**config.mk**
```make
export PLATFORM = ihp-sg13g2
export DESIGN_NAME = mod_div_seq
export DESIGN_NICKNAME = d
export VERILOG_FILES = /design/src/rtl/mod_div_seq.sv
export SDC_FILE = /design/constraint.sdc
export NUM_CORES = 1
export LEC_CHECK = 0
export BUFFER_PORTS_ARGS = -buffer_cell sg13g2_buf_2
export CAP_MARGIN = 25
export CORE_ASPECT_RATIO = 1.2
export CORE_MARGIN = 24
export CORE_UTILIZATION = 62
export CTS_BUF_LIST = sg13g2_buf_16
export CTS_CLUSTER_SIZE = 5
export DETAILED_ROUTE_END_ITERATION = 16
export PLACE_DENSITY = 0.88
export SLEW_MARGIN = 20
export SYNTH_ARGS = -nofsm -noshare
export SYNTH_HDL_FRONTEND = slang
export SYNTH_SLANG_ARGS = --single-unit
```
**constraint.sdc**
```tcl
create_clock -name clk -period 3.2 [get_ports clk]
set_clock_uncertainty 0.1 [all_clocks]
set_input_delay 0.64 -clock clk [delete_from_list [all_inputs] [get_ports clk]]
set_output_delay 0.64 -clock clk [all_outputs]
set_load 0.05 [all_outputs]
```
**src/rtl/mod_div_seq.sv**
```systemverilog
// Multi-cycle unsigned DIV/MOD unit: restoring shift-subtract, one quotient bit per clock,
// MSB first, behind valid/ready handshakes on both the operand and the result side.
module mod_div_seq #(
  parameter int DATA_W = 8,
  parameter int CNT_W  = $clog2(DATA_W + 1)
) (
  input  logic              clk,
  input  logic              rst,
  input  logic              enable,
  input  logic              in_valid,
  output logic              in_ready,
  input  logic [DATA_W-1:0] number,
  input  logic [DATA_W-1:0] divisor,
  output logic              out_valid,
  input  logic              out_ready,
  output logic [DATA_W-1:0] quotient,
  output logic [DATA_W-1:0] remainder,
  output logic              div_by_zero,
  output logic [1:0]        dbg_state
);

  // Handshake: a transfer happens on a rising edge where valid && ready are both high;
  // the producer holds its payload stable while valid is high and ready is low.

  typedef enum logic [1:0] {
    S_IDLE = 2'd0,
    S_CALC = 2'd1,
    S_DONE = 2'd2
  } state_t;

  localparam logic [CNT_W-1:0] LAST_STEP = CNT_W'(DATA_W - 1);

  state_t            r_state;
  state_t            w_next_state;
  logic [DATA_W-1:0] r_num;
  logic [DATA_W-1:0] r_div;
  logic [DATA_W-1:0] r_rem;
  logic [CNT_W-1:0]  r_count;
  logic              r_out_valid;
  logic [DATA_W-1:0] r_quotient;
  logic [DATA_W-1:0] r_remainder;
  logic              r_dbz;

  logic [DATA_W:0]   w_rem_shift;
  logic              w_ge;
  logic [DATA_W-1:0] w_rem_next;
  logic [DATA_W-1:0] w_num_next;
  logic              w_div_zero;
  logic              w_last;

  // r_num doubles as the quotient accumulator: dividend bits leave at the top as quotient bits enter
  assign w_rem_shift = {r_rem, r_num[DATA_W-1]};
  assign w_ge        = (w_rem_shift >= {1'b0, r_div});
  assign w_rem_next  = w_ge ? DATA_W'(w_rem_shift - {1'b0, r_div}) : w_rem_shift[DATA_W-1:0];
  assign w_num_next  = {r_num[DATA_W-2:0], w_ge};
  assign w_div_zero  = (r_div == '0);
  assign w_last      = (r_count == LAST_STEP);

  always_ff @(posedge clk or posedge rst) begin
    if (rst) r_state <= S_IDLE;
    else     r_state <= w_next_state;
  end

  always_comb begin
    w_next_state = r_state;
    if (!enable) begin
      w_next_state = S_IDLE;
    end else begin
      case (r_state)
        S_IDLE:  if (in_valid) w_next_state = S_CALC;
        S_CALC:  if (w_div_zero || w_last) w_next_state = S_DONE;
        S_DONE:  if (r_out_valid && out_ready) w_next_state = S_IDLE;
        default: w_next_state = S_IDLE;
      endcase
    end
  end

  always_comb begin
    in_ready  = (r_state == S_IDLE) && enable;
    dbg_state = r_state;
  end

  always_ff @(posedge clk or posedge rst) begin
    if (rst) begin
      r_num       <= '0;
      r_div       <= '0;
      r_rem       <= '0;
      r_count     <= '0;
      r_out_valid <= 1'b0;
      r_quotient  <= '0;
      r_remainder <= '0;
      r_dbz       <= 1'b0;
    end else if (!enable) begin
      r_count     <= '0;
      r_out_valid <= 1'b0;
      r_quotient  <= '0;
      r_remainder <= '0;
      r_dbz       <= 1'b0;
    end else begin
      case (r_state)
        S_IDLE: begin
          if (in_valid) begin
            r_num   <= number;
            r_div   <= divisor;
            r_rem   <= '0;
            r_count <= '0;
          end
        end
        S_CALC: begin
          // a zero divisor spends one cycle here so its result timing matches a single step
          if (w_div_zero) begin
            r_quotient  <= '1;
            r_remainder <= r_num;
            r_dbz       <= 1'b1;
            r_out_valid <= 1'b1;
          end else begin
            r_rem   <= w_rem_next;
            r_num   <= w_num_next;
            r_count <= r_count + CNT_W'(1);
            if (w_last) begin
              r_quotient  <= w_num_next;
              r_remainder <= w_rem_next;
              r_dbz       <= 1'b0;
              r_out_valid <= 1'b1;
            end
          end
        end
        S_DONE: begin
          if (out_ready) r_out_valid <= 1'b0;
        end
        default: r_out_valid <= 1'b0;
      endcase
    end
  end

  assign out_valid   = r_out_valid;
  assign quotient    = r_quotient;
  assign remainder   = r_remainder;
  assign div_by_zero = r_dbz;

endmodule

```
**ihp-sg13g2_excerpts/config.mk**
```make
# Some lines of ihp-sg13g2/config.mk
# The design's config.mk overrides what is set with ?=.
export DONT_USE_CELLS += \
sg13g2_lgcp_1 \
sg13g2_sighold \
sg13g2_slgcp_1 \
sg13g2_dfrbp_2
export MIN_ROUTING_LAYER    ?= Metal2
export MAX_ROUTING_LAYER    ?= Metal5
```
**ihp-sg13g2_excerpts/tech.lef**
```lef
# Some lines of ihp-sg13g2/lef/sg13g2_tech.lef
LAYER Metal2
  TYPE ROUTING ;
  DIRECTION VERTICAL ;
  PITCH 0.48 ;
  WIDTH 0.20 ;
END Metal2
LAYER Metal3
  TYPE ROUTING ;
  DIRECTION HORIZONTAL ;
  PITCH 0.42 ;
  WIDTH 0.20 ;
END Metal3
LAYER Metal4
  TYPE ROUTING ;
  DIRECTION VERTICAL ;
  PITCH 0.48 ;
  WIDTH 0.20 ;
END Metal4
LAYER Metal5
  TYPE ROUTING ;
  DIRECTION HORIZONTAL ;
  PITCH 0.42 ;
  WIDTH 0.20 ;
END Metal5
# Some lines of ihp-sg13g2/lef/sg13g2_stdcell.lef
SITE CoreSite
  CLASS CORE ;
  SIZE 0.48 BY 3.78 ;
END CoreSite
```
**ihp-sg13g2_excerpts/setRC.tcl**
```tcl
# Some lines of ihp-sg13g2/setRC.tcl
# kohm/um and pF/um, for estimates until the routed wires are extracted.
set_layer_rc -layer Metal2 -resistance 2.53519E-03 -capacitance 1.69121E-04
set_layer_rc -layer Metal3 -resistance 1.54329E-03 -capacitance 1.82832E-04
set_layer_rc -layer Metal4 -resistance 6.31424E-04 -capacitance 1.66454E-04
set_layer_rc -layer Metal5 -resistance 6.84051E-04 -capacitance 8.57431E-05
set_wire_rc -signal -resistance 2.07259E-03 -capacitance 1.73072E-04
set_wire_rc -clock -resistance 2.48603E-03 -capacitance 1.44812E-04
```
**ihp-sg13g2_excerpts/cells.lib**
```liberty
/* An excerpt, not the whole library; the values are those that the flow read. It holds, for a
   selection of cell families, the type with the most instances after synthesis of the first run. It
   also covers part of the worst setup path after layout of the first run. Some of that path's arcs
   have their delay table, with only the index points near the path's slews and loads. Everything
   else is left out. */
/* ihp-sg13g2/lib/sg13g2_stdcell_typ_1p20V_25C.lib */
library (sg13g2_stdcell_typ_1p20V_25C) {
  delay_model : table_lookup;
  capacitive_load_unit (1,pf);
  leakage_power_unit : "1pW";
  time_unit : "1ns";
  voltage_unit : "1V";
  nom_temperature : 25;
  nom_voltage : 1.2;
  operating_conditions (sg13g2_stdcell_typ_1p20V_25C) {
    process : 1;
    temperature : 25;
    voltage : 1.2;
  }
  lu_table_template (TIMING_DELAY_7x7ds1) {
    variable_1 : input_net_transition;
    variable_2 : total_output_net_capacitance;
  }
  cell (sg13g2_buf_2) {
    area : 9.072;
    pin (X) {
      direction : "output";
      function : "A";
      max_capacitance : 0.6;
      timing () {
        related_pin : "A";
        timing_sense : positive_unate;
        timing_type : combinational;
        cell_rise (TIMING_DELAY_7x7ds1) {
          index_1 ("0.0186, 0.0966, 0.174, 0.3294");
          index_2 ("0.001, 0.0468, 0.078, 0.1296");
          values ( \
            "0.0560683, 0.126202, 0.169967, 0.241918", \
            "0.0935084, 0.164723, 0.20844, 0.280341", \
            "0.117733, 0.190429, 0.234213, 0.306203", \
            "0.152792, 0.229717, 0.272788, 0.344359" \
          );
        }
      }
    }
    pin (A) {
      direction : "input";
      capacitance : 0.00261926;
    }
  }
  cell (sg13g2_dfrbpq_1) {
    area : 48.9888;
    cell_leakage_power : 510.516;
    pin (Q) {
      direction : "output";
      function : "IQ";
      max_capacitance : 0.3;
    }
    pin (CLK) {
      direction : "input";
      capacitance : 0.00276968;
    }
    pin (D) {
      direction : "input";
      capacitance : 0.00141962;
    }
    pin (RESET_B) {
      direction : "input";
      capacitance : 0.00508666;
    }
    ff (IQ,IQN) {
      clear : "RESET_B'";
      clocked_on : "CLK";
      next_state : "D";
    }
  }
  cell (sg13g2_inv_1) {
    area : 5.4432;
    pin (Y) {
      direction : "output";
      function : "!(A)";
      max_capacitance : 0.3;
      timing () {
        related_pin : "A";
        timing_sense : negative_unate;
        timing_type : combinational;
        cell_fall (TIMING_DELAY_7x7ds1) {
          index_1 ("0.0186, 0.0966");
          index_2 ("0.001, 0.0234, 0.039");
          values ( \
            "0.0198838, 0.0721482, 0.106608", \
            "0.0396842, 0.11785, 0.155482" \
          );
        }
      }
    }
    pin (A) {
      direction : "input";
      capacitance : 0.00286745;
    }
  }
  cell (sg13g2_nand2_1) {
    area : 7.2576;
    cell_leakage_power : 81.2456;
    pin (Y) {
      direction : "output";
      function : "!(A*B)";
      max_capacitance : 0.3;
    }
    pin (A) {
      direction : "input";
      capacitance : 0.00288593;
    }
    pin (B) {
      direction : "input";
      capacitance : 0.00297812;
    }
  }
  cell (sg13g2_nor2_1) {
    area : 7.2576;
    cell_leakage_power : 82.9235;
    pin (Y) {
      direction : "output";
      function : "!(A+B)";
      max_capacitance : 0.3;
    }
    pin (A) {
      direction : "input";
      capacitance : 0.00304068;
    }
    pin (B) {
      direction : "input";
      capacitance : 0.00291906;
    }
  }
  cell (sg13g2_nor3_1) {
    area : 9.072;
    pin (Y) {
      direction : "output";
      function : "!(A+B+C)";
      max_capacitance : 0.3;
      timing () {
        related_pin : "C";
        timing_sense : negative_unate;
        timing_type : combinational;
        cell_rise (TIMING_DELAY_7x7ds1) {
          index_1 ("0.0186, 0.0966");
          index_2 ("0.001, 0.0234");
          values ( \
            "0.05497, 0.255903", \
            "0.079928, 0.28532" \
          );
        }
      }
    }
    pin (A) {
      direction : "input";
      capacitance : 0.00301098;
    }
    pin (B) {
      direction : "input";
      capacitance : 0.00302226;
    }
    pin (C) {
      direction : "input";
      capacitance : 0.00289876;
    }
  }
  cell (sg13g2_o21ai_1) {
    area : 9.072;
    cell_leakage_power : 126.64;
    pin (Y) {
      direction : "output";
      function : "!((A1+A2)*B1)";
      max_capacitance : 0.3;
    }
    pin (A1) {
      direction : "input";
      capacitance : 0.00337155;
    }
    pin (A2) {
      direction : "input";
      capacitance : 0.0033406;
    }
    pin (B1) {
      direction : "input";
      capacitance : 0.00320963;
    }
  }
}
```
# Word level (Yosys, flattened, before mapping)
# Cells that the tools add are included.
# totals
register_bits	48
latchBits	0
ramBits	0
rom_bits	0
inputBits	21
output_inout_bits	21
wordCells	72
n_memories	0
# op_classes
addsub	2
multipliers	0
div_mod_pow	0
n_lt_le_gt_ge	1
n_eq_ne	15
shift	0
muxes	33
bitwise	0
reduce_logical	12
# ops
op	count
$mux W8	13
$pmux W8 S2	2
$ne A3 B3 Y1 const B	5
$mux W4	3
$reduce_and A3 Y1	4
$ge A9 B8 Y1	1
$logic_not A8 Y1	1
$mux W1	8
$mux W2	4
$pmux W4 S2	1
$sub A8 B8 Y8	1
$ne A2 B2 Y1 const B	3
$ne A3 B1 Y1 const B	2
$pmux W2 S3	1
$add A4 B1 Y4 const B	1
$eq A4 B3 Y1 const B	1
$ne A4 B4 Y1 const B	1
$reduce_and A4 Y1	1
$pmux W1 S3	1
$eq A2 B1 Y1 const B	1
$eq A2 B2 Y1 const B	1
$logic_and A1 B1 Y1	2
$logic_not A2 Y1	1
$ne A2 B1 Y1 const B	1
other kinds (3)	3

# Depth between registers and ports, before layout
# Gate-level depths: netlist of the first run.
# logic_depth
depth_word	6
mapped_depth	11
mapped_depth_nobuf	8

# Least setup slack after synthesis of the first run
# OpenSTA, ideal clock, no wires.
# synth_path
kind	input-to-reg
from	in enable
to	reg r_div[0]
setup_ps	130
t_arrival_ps	1814
required_time_ps	2970
path_slack_ps	1156
cell_stages	7
path_buffers	2
path_cell_list	inv_1 nor3_1 and2_1 buf_1 buf_1 nand2_1 o21ai_1
# synth_via
elab_chain_len	1
# synth_rtl
item	line	text
start: declaration	9	input logic enable,
$reduce_and A3 Y1 (no line)	--	
end signal: assignment	104	r_div <= divisor;
end: declaration	36	logic [DATA_W-1:0] r_div;
# No other way between the ends.
# A chain may end at the register's enable or synchronous reset.

# Worst setup path after layout of the first run
# layout_path
from	in enable
to	out in_ready
# layout_via
elab_chain_len	1
# layout_rtl
item	line	text
$logic_and A1 B1 Y1	79	in_ready = (r_state == S_IDLE) && enable;
end: declaration	11	output logic in_ready,
# No other way between the ends.

# The excerpt's cells in the synthesized netlist of the first run
# synth_cells_by_type
cell_type	count	total_area_um2
dfrbpq_1	48	2351.5
o21ai_1	48	435.5
nand2_1	33	239.5
nor2_1	33	239.5
inv_1	15	81.6
nor3_1	8	72.6
other types (20)	124	1355.1
all cells	309	4775.2

# Slew, load and delay along the final worst setup path of the first run
# With extracted wires. A load is pins plus wire; the timer also models wire resistance, so a delay can differ from the table's value at that load.
# layout_launch
kind	input-to-output
input_arrival_ns	0.6400
# layout_arcs
cell_type	arc	edge_in_out	wire_delay_in_ns	input_transition_ns	fanout	load_cap_pF	arc_delay_ns	out_arrival_ns
buf_2	A -> X	rise -> rise	0.0000	0.0001	6	0.0240	0.0821	0.7221
inv_1	A -> Y	rise -> fall	0.0002	0.0578	5	0.0206	0.0868	0.8091
nor3_1	C -> Y	fall -> rise	0.0001	0.0770	2	0.0067	0.1256	0.9349
buf_2	A -> X	rise -> rise	0.0000	0.1247	1	0.0534	0.1826	1.1175
# layout_path_end
t_arrival_ns	1.1186
required_time_ns	2.4600
path_slack_ns	1.3414

==> results of run 1 <==
[power by group through the flow]
stage	Clock, mW	Combinational [mW]	Sequential [mW]
floorplan	0	0.172	0.931
global placement	0	0.222	0.936
detailed placement	0	0.230	0.939
CTS	0.586	0.234	0.933
global route	0.608	0.261	0.941
finish	0.580	0.236	0.933
[layout make-up]
cell class              count  area share
flip-flops and latches     48       0.421
multi-input cells         231       0.399
repair buffers             61      0.0925
clock buffers               9      0.0730
inverters                  15      0.0146
[worst max-delay path: stages]
cell	delay, ps
sg13g2_buf_2	80
sg13g2_inv_1	90
sg13g2_nor3_1	130
sg13g2_buf_2	180
[flip-flops by register name (all words and copies together) (netlist names)]
| register | flops |
|---|---|
| dbg_state | 2 |
| div_by_zero | 1 |
| out_valid | 1 |
| quotient | 8 |
| r_count | 4 |
| r_div | 8 |
| r_num | 8 |
| r_rem | 8 |
| remainder | 8 |
[how the worst max path moves through the flow]
| stage | from | endpoint | slack (ps) | cells past startpoint |
|---|---|---|---|---|
| CTS | enable | in_ready | 1340 | 4 |
| global placement | enable | in_ready | 1370 | 4 |
| floorplan | enable | r_div[0]$_DFFE_PP0P_ | 1160 | 7 |
| finish | enable | in_ready | 1340 | 4 |
| global route | r_div[6]$_DFFE_PP0P_ | r_rem[0]$_DFFE_PP0P_ | 1210 | 9 |
| detailed placement | enable | in_ready | 1350 | 4 |
[per-layer routing]
| metal | vias up | wire length [µm] |
|---|---|---|
| Metal5 | - | 37 |
| Metal4 | 4 | 355 |
| Metal3 | 72 | 3660 |
| Metal2 | 1068 | 5140 |
| Metal1 | 1216 | - |
[cell usage in the layout, fill, tap and decap left out, types with 9 or more instances in the layout]
cell / n
sg13g2_buf_1: 20
sg13g2_nor2_1: 33
sg13g2_inv_1: 15
sg13g2_buf_2: 41
sg13g2_nor2b_1: 17
sg13g2_a21oi_1: 15
sg13g2_nand3_1: 9
sg13g2_o21ai_1: 48
sg13g2_xnor2_1: 11
sg13g2_nand2_1: 33
sg13g2_nor4_1: 10
sg13g2_buf_16: 9
sg13g2_dfrbpq_1: 48
[cell families after synthesis]
kind of cell	after synthesis	share of synthesized area
AO/OA/AOI/OAI	81	0.166
XOR/XNOR	11	0.0334
AND/OR/NAND/NOR	133	0.245
buffers and inverters	30	0.0399
flip-flops	48	0.492
multiplexers	6	0.0228
==> flow_summary.toml, run 1 <==
[synthesis]
synth_seq_area_share = 0.492
synthDominantAreaCellType = "sg13g2_dfrbpq_1"
synth_seq_cells = 48
post_synth_num_cell_types = 26
post_synth_main_area_contributors = "sg13g2_dfrbpq_1 49%, sg13g2_o21ai_1 9.1%, sg13g2_nand2_1 5.0%"
postSynthCellCount = 309
ys.flop_type = "sg13g2_dfrbpq_1"
synth_commonest_cells = "48 x sg13g2_dfrbpq_1, 48 x sg13g2_o21ai_1, 33 x sg13g2_nand2_1, 33 x sg13g2_nor2_1, 17 x sg13g2_nor2b_1"
synth_fp_nets = 330
synth.yosys.warnings = 1
synth_top_area_frac = 0.492
post_synth.cell_area_avg_um2 = 15.5
mappedNetlistArea_um2 = 4780

[power_and_ir_drop]
p_clk_frac = 0.332
p_sw_frac = 0.205
power_density_nw_per_um2 = 313
power.total_mw = 1.75
power_leakage_nw = 140
total_switching_power_uw = 358
relative_contribution_of_combinational_cells_to_total_power = 0.135
ir_worst_vdd_uv = 4630
power_frac_seq = 0.534
cellInternalPower_mw = 1.39

[timing]
max_slew.worst_pin.slew_ps = 341
setup_tns_ps = 0
final_hold_viols = 0
rsz0062_at_grt = "no"
worst_hold_slack_ps = 198
fanout_violations = 0
finalWorstSetupSlack_ps = 1340
slew_viol_final = 0
achievable-frequency_ghz = 0.538
final_period_minus_worst_setup_slack_ps = 1860
timing.final.crit_share = 0.581
setup_viol_count_final = 0
max_slew_margin = 0.864

[route]
routed_wire_length_per_instance_um = 25.3
detail_route.drc_violations = 0
routed_via_density = 6.48
routed-via-count = 2360
detail_route.wirelength_um = 9200
final_antenna_net_count = 0
drt_iter0_markers = 161
detailedRoute.firstPassIterationCount = 4

[setup_path]
reg2regPathDepth = 8
startpoint_class_of_the_critical_path = "input pin"
cp_data_required_time_ps = 2460
r2r_end = "remainder[7]$_DFFE_PP0P_"
cp_data_arrival_time_ps = 1120
r2r_slack_ps = 1400
worstSetupPathType = "input pin to output port"
worstPathMaxFanout = 6
rr_startpoint = "r_num[7]$_DFFE_PP0P_"
element_type_at_the_critical_path_end = "output port"

[floorplanning]
io-pin-count = 42
die-width_um = 128
placement_rows = 24
tapcell.inserted = 0
fp.dieArea_um2 = 18500
initial_utilization = 0.661
die_height_um = 144
core_area_um2 = 7230

[global_routing]
grt_overflow = 0
maximum_number_of_pins_on_one_net_before_global_route_repair = 9
grt_use_total = 0.0696
grt_util_metal3 = 0.0977
grt_antenna_before_repair = 0
global_route.usage.metal4 = 0
grt_first_pass_wirelength_um = 14700
gr-max-usage-layer = "Metal2"
grt_pass1_vias = 2255
gr-usage-metal2 = 0.189

[place]
preCtsSetupSlack_ps = 1350
place_area_um2 = 5180
portBuffers = 41
gp_routability_congestion = 0.481
dpl.hpwl_um = 7030
placed_cells = 355

[hold_path]
timing.hold.worst.class = "register to register"
worstHoldStart = "r_count[3]$_DFFE_PP0P_"
timing.hold.worst_endpoint = "r_count[3]$_DFFE_PP0P_"
hold-path-cell-count = 2

[finish]
final_non_filler_cell_total = 364
n_fill_cell = 312
multi_input_comb_area_um2 = 2230
register_area_um2 = 2350
utilization = 0.774
fin_area_um2 = 5590
areaGrowthSynthToFinish_pct = 17.1
layout-drive-gt1-share = 0.151
antenna_cells_inserted = 0
final_net_count = 387

[clock_network]
cts_buffers = 9
cts.hold.buffers_added = 0
clock_tree.root_cell = "sg13g2_buf_16"
cts_post_setup_buffers_inserted = 0
clk_latency_ps = 160
cts.clk_slew.worst_paths_ps = 20
cts_tree = "done"
cts.htree.levels = 3
cts_resized = 0
number_of_clock_sinks_seen_by_cts = 48
clockBufferDepth = 2

[job]
cap_viol_max_count = 0

[outcome]
status = "finished, final reports clean"
Power figures use the tool's default switching activity.
==> inputs of run 2 (changes only) <==
Settings changed: ABC_AREA set to 1, CORE_UTILIZATION 62 to 51, PLACE_DENSITY 0.88 to 0.78.
Clock period 3.2 ns to 1.6 ns, I/O delays scaled along.
==> run 2 against run 1 <==
- utilization shrank 9.9 points
- non-clock buffer count increased by 23
- register-to-register slack worse by 1500 ps
- the flow now finishes with violations (setup timing)
- flip-flop and latch count stayed put
- sequential power is 120% higher
- synthesized area shrank 7.9%
- count of clock-buffer cells in the layout did not move
- sequential share of layout area hardly changed
- worst setup slack worse by 1400 ps
- die area rose by 7.7%
- clock power grew 100%
- power rose by 140%
==> flow_summary.toml, run 2 <==
[power_and_ir_drop]
p_clk_frac = 0.280
relative_contribution_of_combinational_cells_to_total_power = 0.221
power_density_nw_per_um2 = 739
p_sw_frac = 0.243
power.total_mw = 4.13
total_switching_power_mw = 1.00
cellInternalPower_mw = 3.13
power_frac_seq = 0.499
power_leakage_nw = 210
ir_worst_vdd_uv = 6700

[floorplanning]
core_area_um2 = 8300
io-pin-count = 42
fp.dieArea_um2 = 19900
placement_rows = 26
die_height_um = 150
initial_utilization = 0.530
die-width_um = 133
tapcell.inserted = 0

[route]
drt_iter0_markers = 113
routed_wire_length_per_instance_um = 23.4
detailedRoute.firstPassIterationCount = 4
final_antenna_net_count = 0
routed_via_density = 5.89
routed-via-count = 2197
detail_route.drc_violations = 0
detail_route.wirelength_um = 8720

[timing]
achievable-frequency_ghz = 0.593
finalWorstSetupSlack_ps = -85.2
final_hold_viols = 0
max_slew_margin = 0.914
max_slew.worst_pin.slew_ps = 216
setup_viol_count_final = 10
slew_viol_final = 0
timing.final.crit_share = 1.05
setup_tns_ps = -366
rsz0062_at_grt = "yes"
fanout_violations = 0
final_period_minus_worst_setup_slack_ps = 1690

[global_routing]
grt_pass1_vias = 2130
grt_overflow = 0
grt_use_total = 0.0603
maximum_number_of_pins_on_one_net_before_global_route_repair = 9
grt_first_pass_wirelength_um = 13300
grt_antenna_before_repair = 0

[setup_path]
startpoint_class_of_the_critical_path = "register"
critPathMostFrequentCell = "sg13g2_nand2_2"
worstPathCellList = "inv_4 > nor2_2 > o21ai_1 > nand2_1 > nand2_2 > nand2_2 > nand2_2 > nand2_2 > nand2_2 > nand2_2 > nand3_1 > nand3_1 > nand2_2 > buf_2 > buf_8 > nand2_1 > o21ai_1 > o21ai_1"
number_of_buffers_and_inverters_on_the_critical_path = 3
cp_data_required_time_ps = 1520
element_type_at_the_critical_path_end = "register"
worstSetupPathType = "register to register"
worstPathMaxFanout = 6
cp_data_arrival_time_ps = 1610
critical-path-top-delay-family = "simple AND/OR/NAND/NOR gates"
slowest_delay_ps = 200
slowest_stage = "sg13g2_dfrbpq_2"

[finish]
final_common_cell = "sg13g2_dfrbpq_1"
utilization = 0.674
antenna_cells_inserted = 0
layout_common_cells = "46 x sg13g2_dfrbpq_1, 45 x sg13g2_buf_2, 36 x sg13g2_nand2_1"
final_non_filler_cell_total = 373
final_net_count = 396
areaGrowthSynthToFinish_pct = 27.2
layout-drive-gt1-share = 0.233

[synthesis]
synth_top_area_frac = 0.534
post-synth-top-count-cell = "sg13g2_dfrbpq_1"
mappedNetlistArea_um2 = 4400
post_synth.cell_area_avg_um2 = 15.4
post_synth_main_area_contributors = "sg13g2_dfrbpq_1 53%, sg13g2_o21ai_1 7.2%, sg13g2_nand2_1 7.1%"
synth_seq_area_share = 0.534
synth_commonest_cells = "48 x sg13g2_dfrbpq_1, 43 x sg13g2_nand2_1, 35 x sg13g2_o21ai_1"
ys.flop_type = "sg13g2_dfrbpq_1"
postSynthCellCount = 285
synthDominantAreaCellType = "sg13g2_dfrbpq_1"
synth.yosys.warnings = 1
synth_fp_nets = 306
synth_seq_cells = 48
post_synth_num_cell_types = 23

[clock_network]
number_of_clock_sinks_seen_by_cts = 48
cts_buffers = 9
cts_tree = "done"
cts.htree.levels = 3
cts.clk_slew.worst_paths_ps = 20
clockBufferDepth = 2
clock_tree.root_cell = "sg13g2_buf_16"
clk_latency_ps = 160

[outcome]
failing_checks = "setup timing"
status = "finished with violations"

[place]
preCtsSetupSlack_ps = -57.6
placed_cells = 350
gp_routability_congestion = 0.487
portBuffers = 41
dpl.hpwl_um = 6720

[job]
cap_viol_max_count = 0

[hold_path]
timing.hold.worst.class = "register to register"
-- run 2: area by class of cell --
cell class | count | area [µm²]
fill | 400 | 2710
timing repair buffer | 84 | 804
multi-input combinational | 197 | 1830
clock buffer | 9 | 408
sequential | 48 | 2360
inverter | 35 | 201
-- run 2: final timing paths --
check | startpoint | end | slack, ps | cells past startpoint
setup / recovery | r_div[0]$_DFFE_PP0P_ | remainder[6]$_DFFE_PP0P_ | -90 | 18
hold / removal | r_count[1]$_DFFE_PP0P_ | r_count[1]$_DFFE_PP0P_ | 190 | 2
setup reg to reg | r_div[0]$_DFFE_PP0P_ | remainder[6]$_DFFE_PP0P_ | -90 | 18
hold reg to reg | r_count[1]$_DFFE_PP0P_ | r_count[1]$_DFFE_PP0P_ | 190 | 2
max in group asynchronous | rst | r_num[4]$_DFFE_PP0P_ | 640 | 4
min in group asynchronous | rst | r_count[2]$_DFFE_PP0P_ | 440 | 2
-- run 2: repair_timing --
item                                    CTS  global route
pin swaps                                 3             7
endpoints found under the setup margin   11            25
cloned                                    0             0
hold buffers                              0             0
resized for setup                         2            17
setup buffers                             3            11
endpoints found under the hold margin     0             0
-- run 2: logic make-up (layout without fill, tap and decap cells) --
logic type	count (synthesis)	count (layout)	share of synthesized area
xor gates and xnor gates	11	11	0.0363
buffers and inverters	40	128	0.0573
DFF	48	48	0.534
AOI/OAI and AO/OA	77	77	0.169
and+or+nand+nor	107	107	0.195
muxes	2	2	0.00825
-- run 2: power groups by stage --
stage                     sequential (mW)  clock (mW)  combinational [mW]
after CTS                            2.06        1.17               0.816
after global routing                 2.09        1.22                1.00
after detailed placement             2.07           0               0.797
after floorplan                      2.15           0               0.475
final                                2.06        1.16               0.914
after global placement               2.07           0               0.782
-- run 2: per-stage QoR --
| step | area [µm²] | hold slack (ps) |
|---|---|---|
| 2_1_floorplan | 4400 | 164 |
| 3_3_place_gp | 4990 | 177 |
| 3_5_place_dp | 4990 | 180 |
| 4_1_cts | 5430 | 186 |
| 5_1_grt | 5600 | 217 |
| 6_report | 5600 | 187 |
-- run 2: worst reg2reg max path, stage delays in order (launching register included) --
cell,delay [ps]
sg13g2_dfrbpq_2,200
sg13g2_inv_4,30
sg13g2_nor2_2,70
sg13g2_o21ai_1,90
sg13g2_nand2_1,50
sg13g2_nand2_2,60
sg13g2_nand2_2,40
sg13g2_nand2_2,70
sg13g2_nand2_2,40
sg13g2_nand2_2,60
sg13g2_nand2_2,40
sg13g2_nand3_1,100
sg13g2_nand3_1,90
sg13g2_nand2_2,90
sg13g2_buf_2,100
sg13g2_buf_8,80
sg13g2_nand2_1,40
sg13g2_o21ai_1,100
sg13g2_o21ai_1,120
-- run 2: routing by layer --
| layer | global-route usage | part of all wire | routed length, µm | vias up |
|---|---|---|---|---|
| Metal3 | 0.0869 | 0.40 | 3490 | 48 |
| Metal5 | 0 | 0 | 0 | - |
| Metal1 | - | - | - | 1157 |
| Metal4 | 0 | 0.027 | 238 | 0 |
| Metal2 | 0.164 | 0.57 | 4990 | 992 |
==> inputs of run 3 (changes only) <==
Settings changed: CORE_ASPECT_RATIO 1.2 to unset.
==> run 3 against run 2 <==
- the flow now finishes without violations
- first-iteration DRC count rose by 45%
- sequential power barely moved
- register-to-register slack improved by 95 ps
- worst hold slack got worse by 0.59 ps
- die area fell by 0.18%
- utilization rose by 1.4 points
- maximum frequency rose by 6.0%
- power fell by 1.4%
- design area fell by 0.97%
- highest routed layer unchanged
- cell count rose by 0.54%
- clock power barely moved
- critical path type unchanged
==> flow_summary.toml, run 3 (synthesized netlist as in run 2, its figures left out) <==
[route]
routed-via-count = 2141
final_antenna_net_count = 0
routed_via_density = 5.71
detailedRoute.firstPassIterationCount = 4
detail_route.wirelength_um = 8750
routed_wire_length_per_instance_um = 23.3
drt_iter0_markers = 164
detail_route.drc_violations = 0

[timing]
timing.final.crit_share = 0.994
max_slew_margin = 0.895
rsz0062_at_grt = "yes"
final_period_minus_worst_setup_slack_ps = 1590
setup_tns_ps = 0
slew_viol_final = 0
achievable-frequency_ghz = 0.629
fanout_violations = 0
final_hold_viols = 0
setup_viol_count_final = 0
max_slew.worst_pin.slew_ps = 263

[global_routing]
maximum_number_of_pins_on_one_net_before_global_route_repair = 9
grt_use_total = 0.0625
grt_overflow = 0
grt_first_pass_wirelength_um = 13700
grt_pass1_vias = 2185
grt_antenna_before_repair = 0

[hold_path]
timing.hold.worst.class = "register to register"

[power_and_ir_drop]
power_leakage_nw = 192
power_density_nw_per_um2 = 736
ir_worst_vdd_uv = 5130

[outcome]
status = "finished, final reports clean"

[floorplanning]
placement_rows = 23
die-width_um = 141
initial_utilization = 0.546
die_height_um = 141
io-pin-count = 42
fp.dieArea_um2 = 19800
tapcell.inserted = 0
core_area_um2 = 8050

[job]
cap_viol_max_count = 0

[place]
dpl.hpwl_um = 6830
place_area_um2 = 5030
portBuffers = 41
gp_routability_congestion = 0.513

[finish]
fin_area_um2 = 5540
antenna_cells_inserted = 0
n_fill_cell = 398
areaGrowthSynthToFinish_pct = 26.0
final_common_cell = "sg13g2_buf_2"
layout-drive-gt1-share = 0.213
layout_common_cells = "47 x sg13g2_buf_2, 44 x sg13g2_dfrbpq_1, 41 x sg13g2_nand2_1"
final_net_count = 398

[clock_network]
cts_tree = "done"
number_of_clock_sinks_seen_by_cts = 48
clock_tree.root_cell = "sg13g2_buf_16"
cts_buffers = 9
cts.htree.levels = 3
cts.clk_slew.worst_paths_ps = 20
clockBufferDepth = 2
clk_latency_ps = 160

[setup_path]
r2r_slack_ps = 10
cp_data_required_time_ps = 1530
element_type_at_the_critical_path_end = "register"
worstPathMaxFanout = 4
startpoint_class_of_the_critical_path = "register"
cp_data_arrival_time_ps = 1520
worstSetupPathType = "register to register"
## run 3: changes by cell type in the layout (fill, tap and decap cells not counted), sizes merged
cell,before,now
buf,93,95
## run 3: report_power, final
| group | internal (mW) | switching, mW | total (mW) |
|---|---|---|---|
| clock | 0.816 | 0.345 | 1.16 |
| sequential | 1.95 | 0.113 | 2.07 |
| combinational | 0.325 | 0.524 | 0.849 |
## run 3: final timing paths
check / from / to / depth (start not counted)
max reg2reg: r_div[0]$_DFFE_PP0P_ / remainder[1]$_DFFE_PP0P_ / 16
max in group asynchronous: rst / r_div[4]$_DFFE_PP0P_ / 3
min reg2reg: r_count[1]$_DFFE_PP0P_ / r_count[1]$_DFFE_PP0P_ / 2
max: r_div[0]$_DFFE_PP0P_ / remainder[1]$_DFFE_PP0P_ / 16
min: r_count[1]$_DFFE_PP0P_ / r_count[1]$_DFFE_PP0P_ / 2
min in group asynchronous: rst / quotient[1]$_DFFE_PP0P_ / 2
## run 3: cell type report
type	count	area (µm²)	share of cell area
clock buffers	9	408	0.0736
multi-input cells	197	1800	0.325
flip-flops and latches	48	2360	0.426
inverters	35	200	0.0360
repair buffers	86	773	0.139
## run 3: stage by stage
step           cells  hold WS [ps]  total power [mW]   util  setup slack [ps]
2_1_floorplan    285           164              2.62      -              57.8
3_3_place_gp     356           181              2.85  0.624              55.3
3_5_place_dp     356           182              2.87  0.624             -16.6
4_1_cts          366           188              4.05  0.677              4.71
5_1_grt          375           217              4.25  0.688              -106
6_report         375           186              4.08  0.688              10.0
## run 3: repair_timing
action / in CTS / in global routing
resized for setup: 2 / 7
setup endpoints to repair: 13 / 19
hold buffers: 0 / 0
pin swaps: 2 / 3
setup buffers: 1 / 9
cloned: 0 / 0
## run 3: worst max-delay path: stages, from the launching register on
cell	delay, ps
sg13g2_dfrbpq_2	200
sg13g2_inv_4	30
sg13g2_nor2_2	60
sg13g2_o21ai_1	90
sg13g2_nand2_1	60
sg13g2_nand2_2	70
sg13g2_nand2_2	40
sg13g2_nand2_2	60
sg13g2_nand2_2	40
sg13g2_nand2_2	60
sg13g2_nand2_2	40
sg13g2_nand3_1	90
sg13g2_nand3_1	70
sg13g2_nand2_2	90
sg13g2_buf_4	110
sg13g2_o21ai_1	150
sg13g2_o21ai_1	90
## run 3: routing by layer
layer,track usage,vias to the layer above,routed length (µm)
Metal5,0,-,0
Metal4,0.00281,0,252
Metal3,0.103,41,3780
Metal2,0.150,932,4710
Metal1,-,1168,-
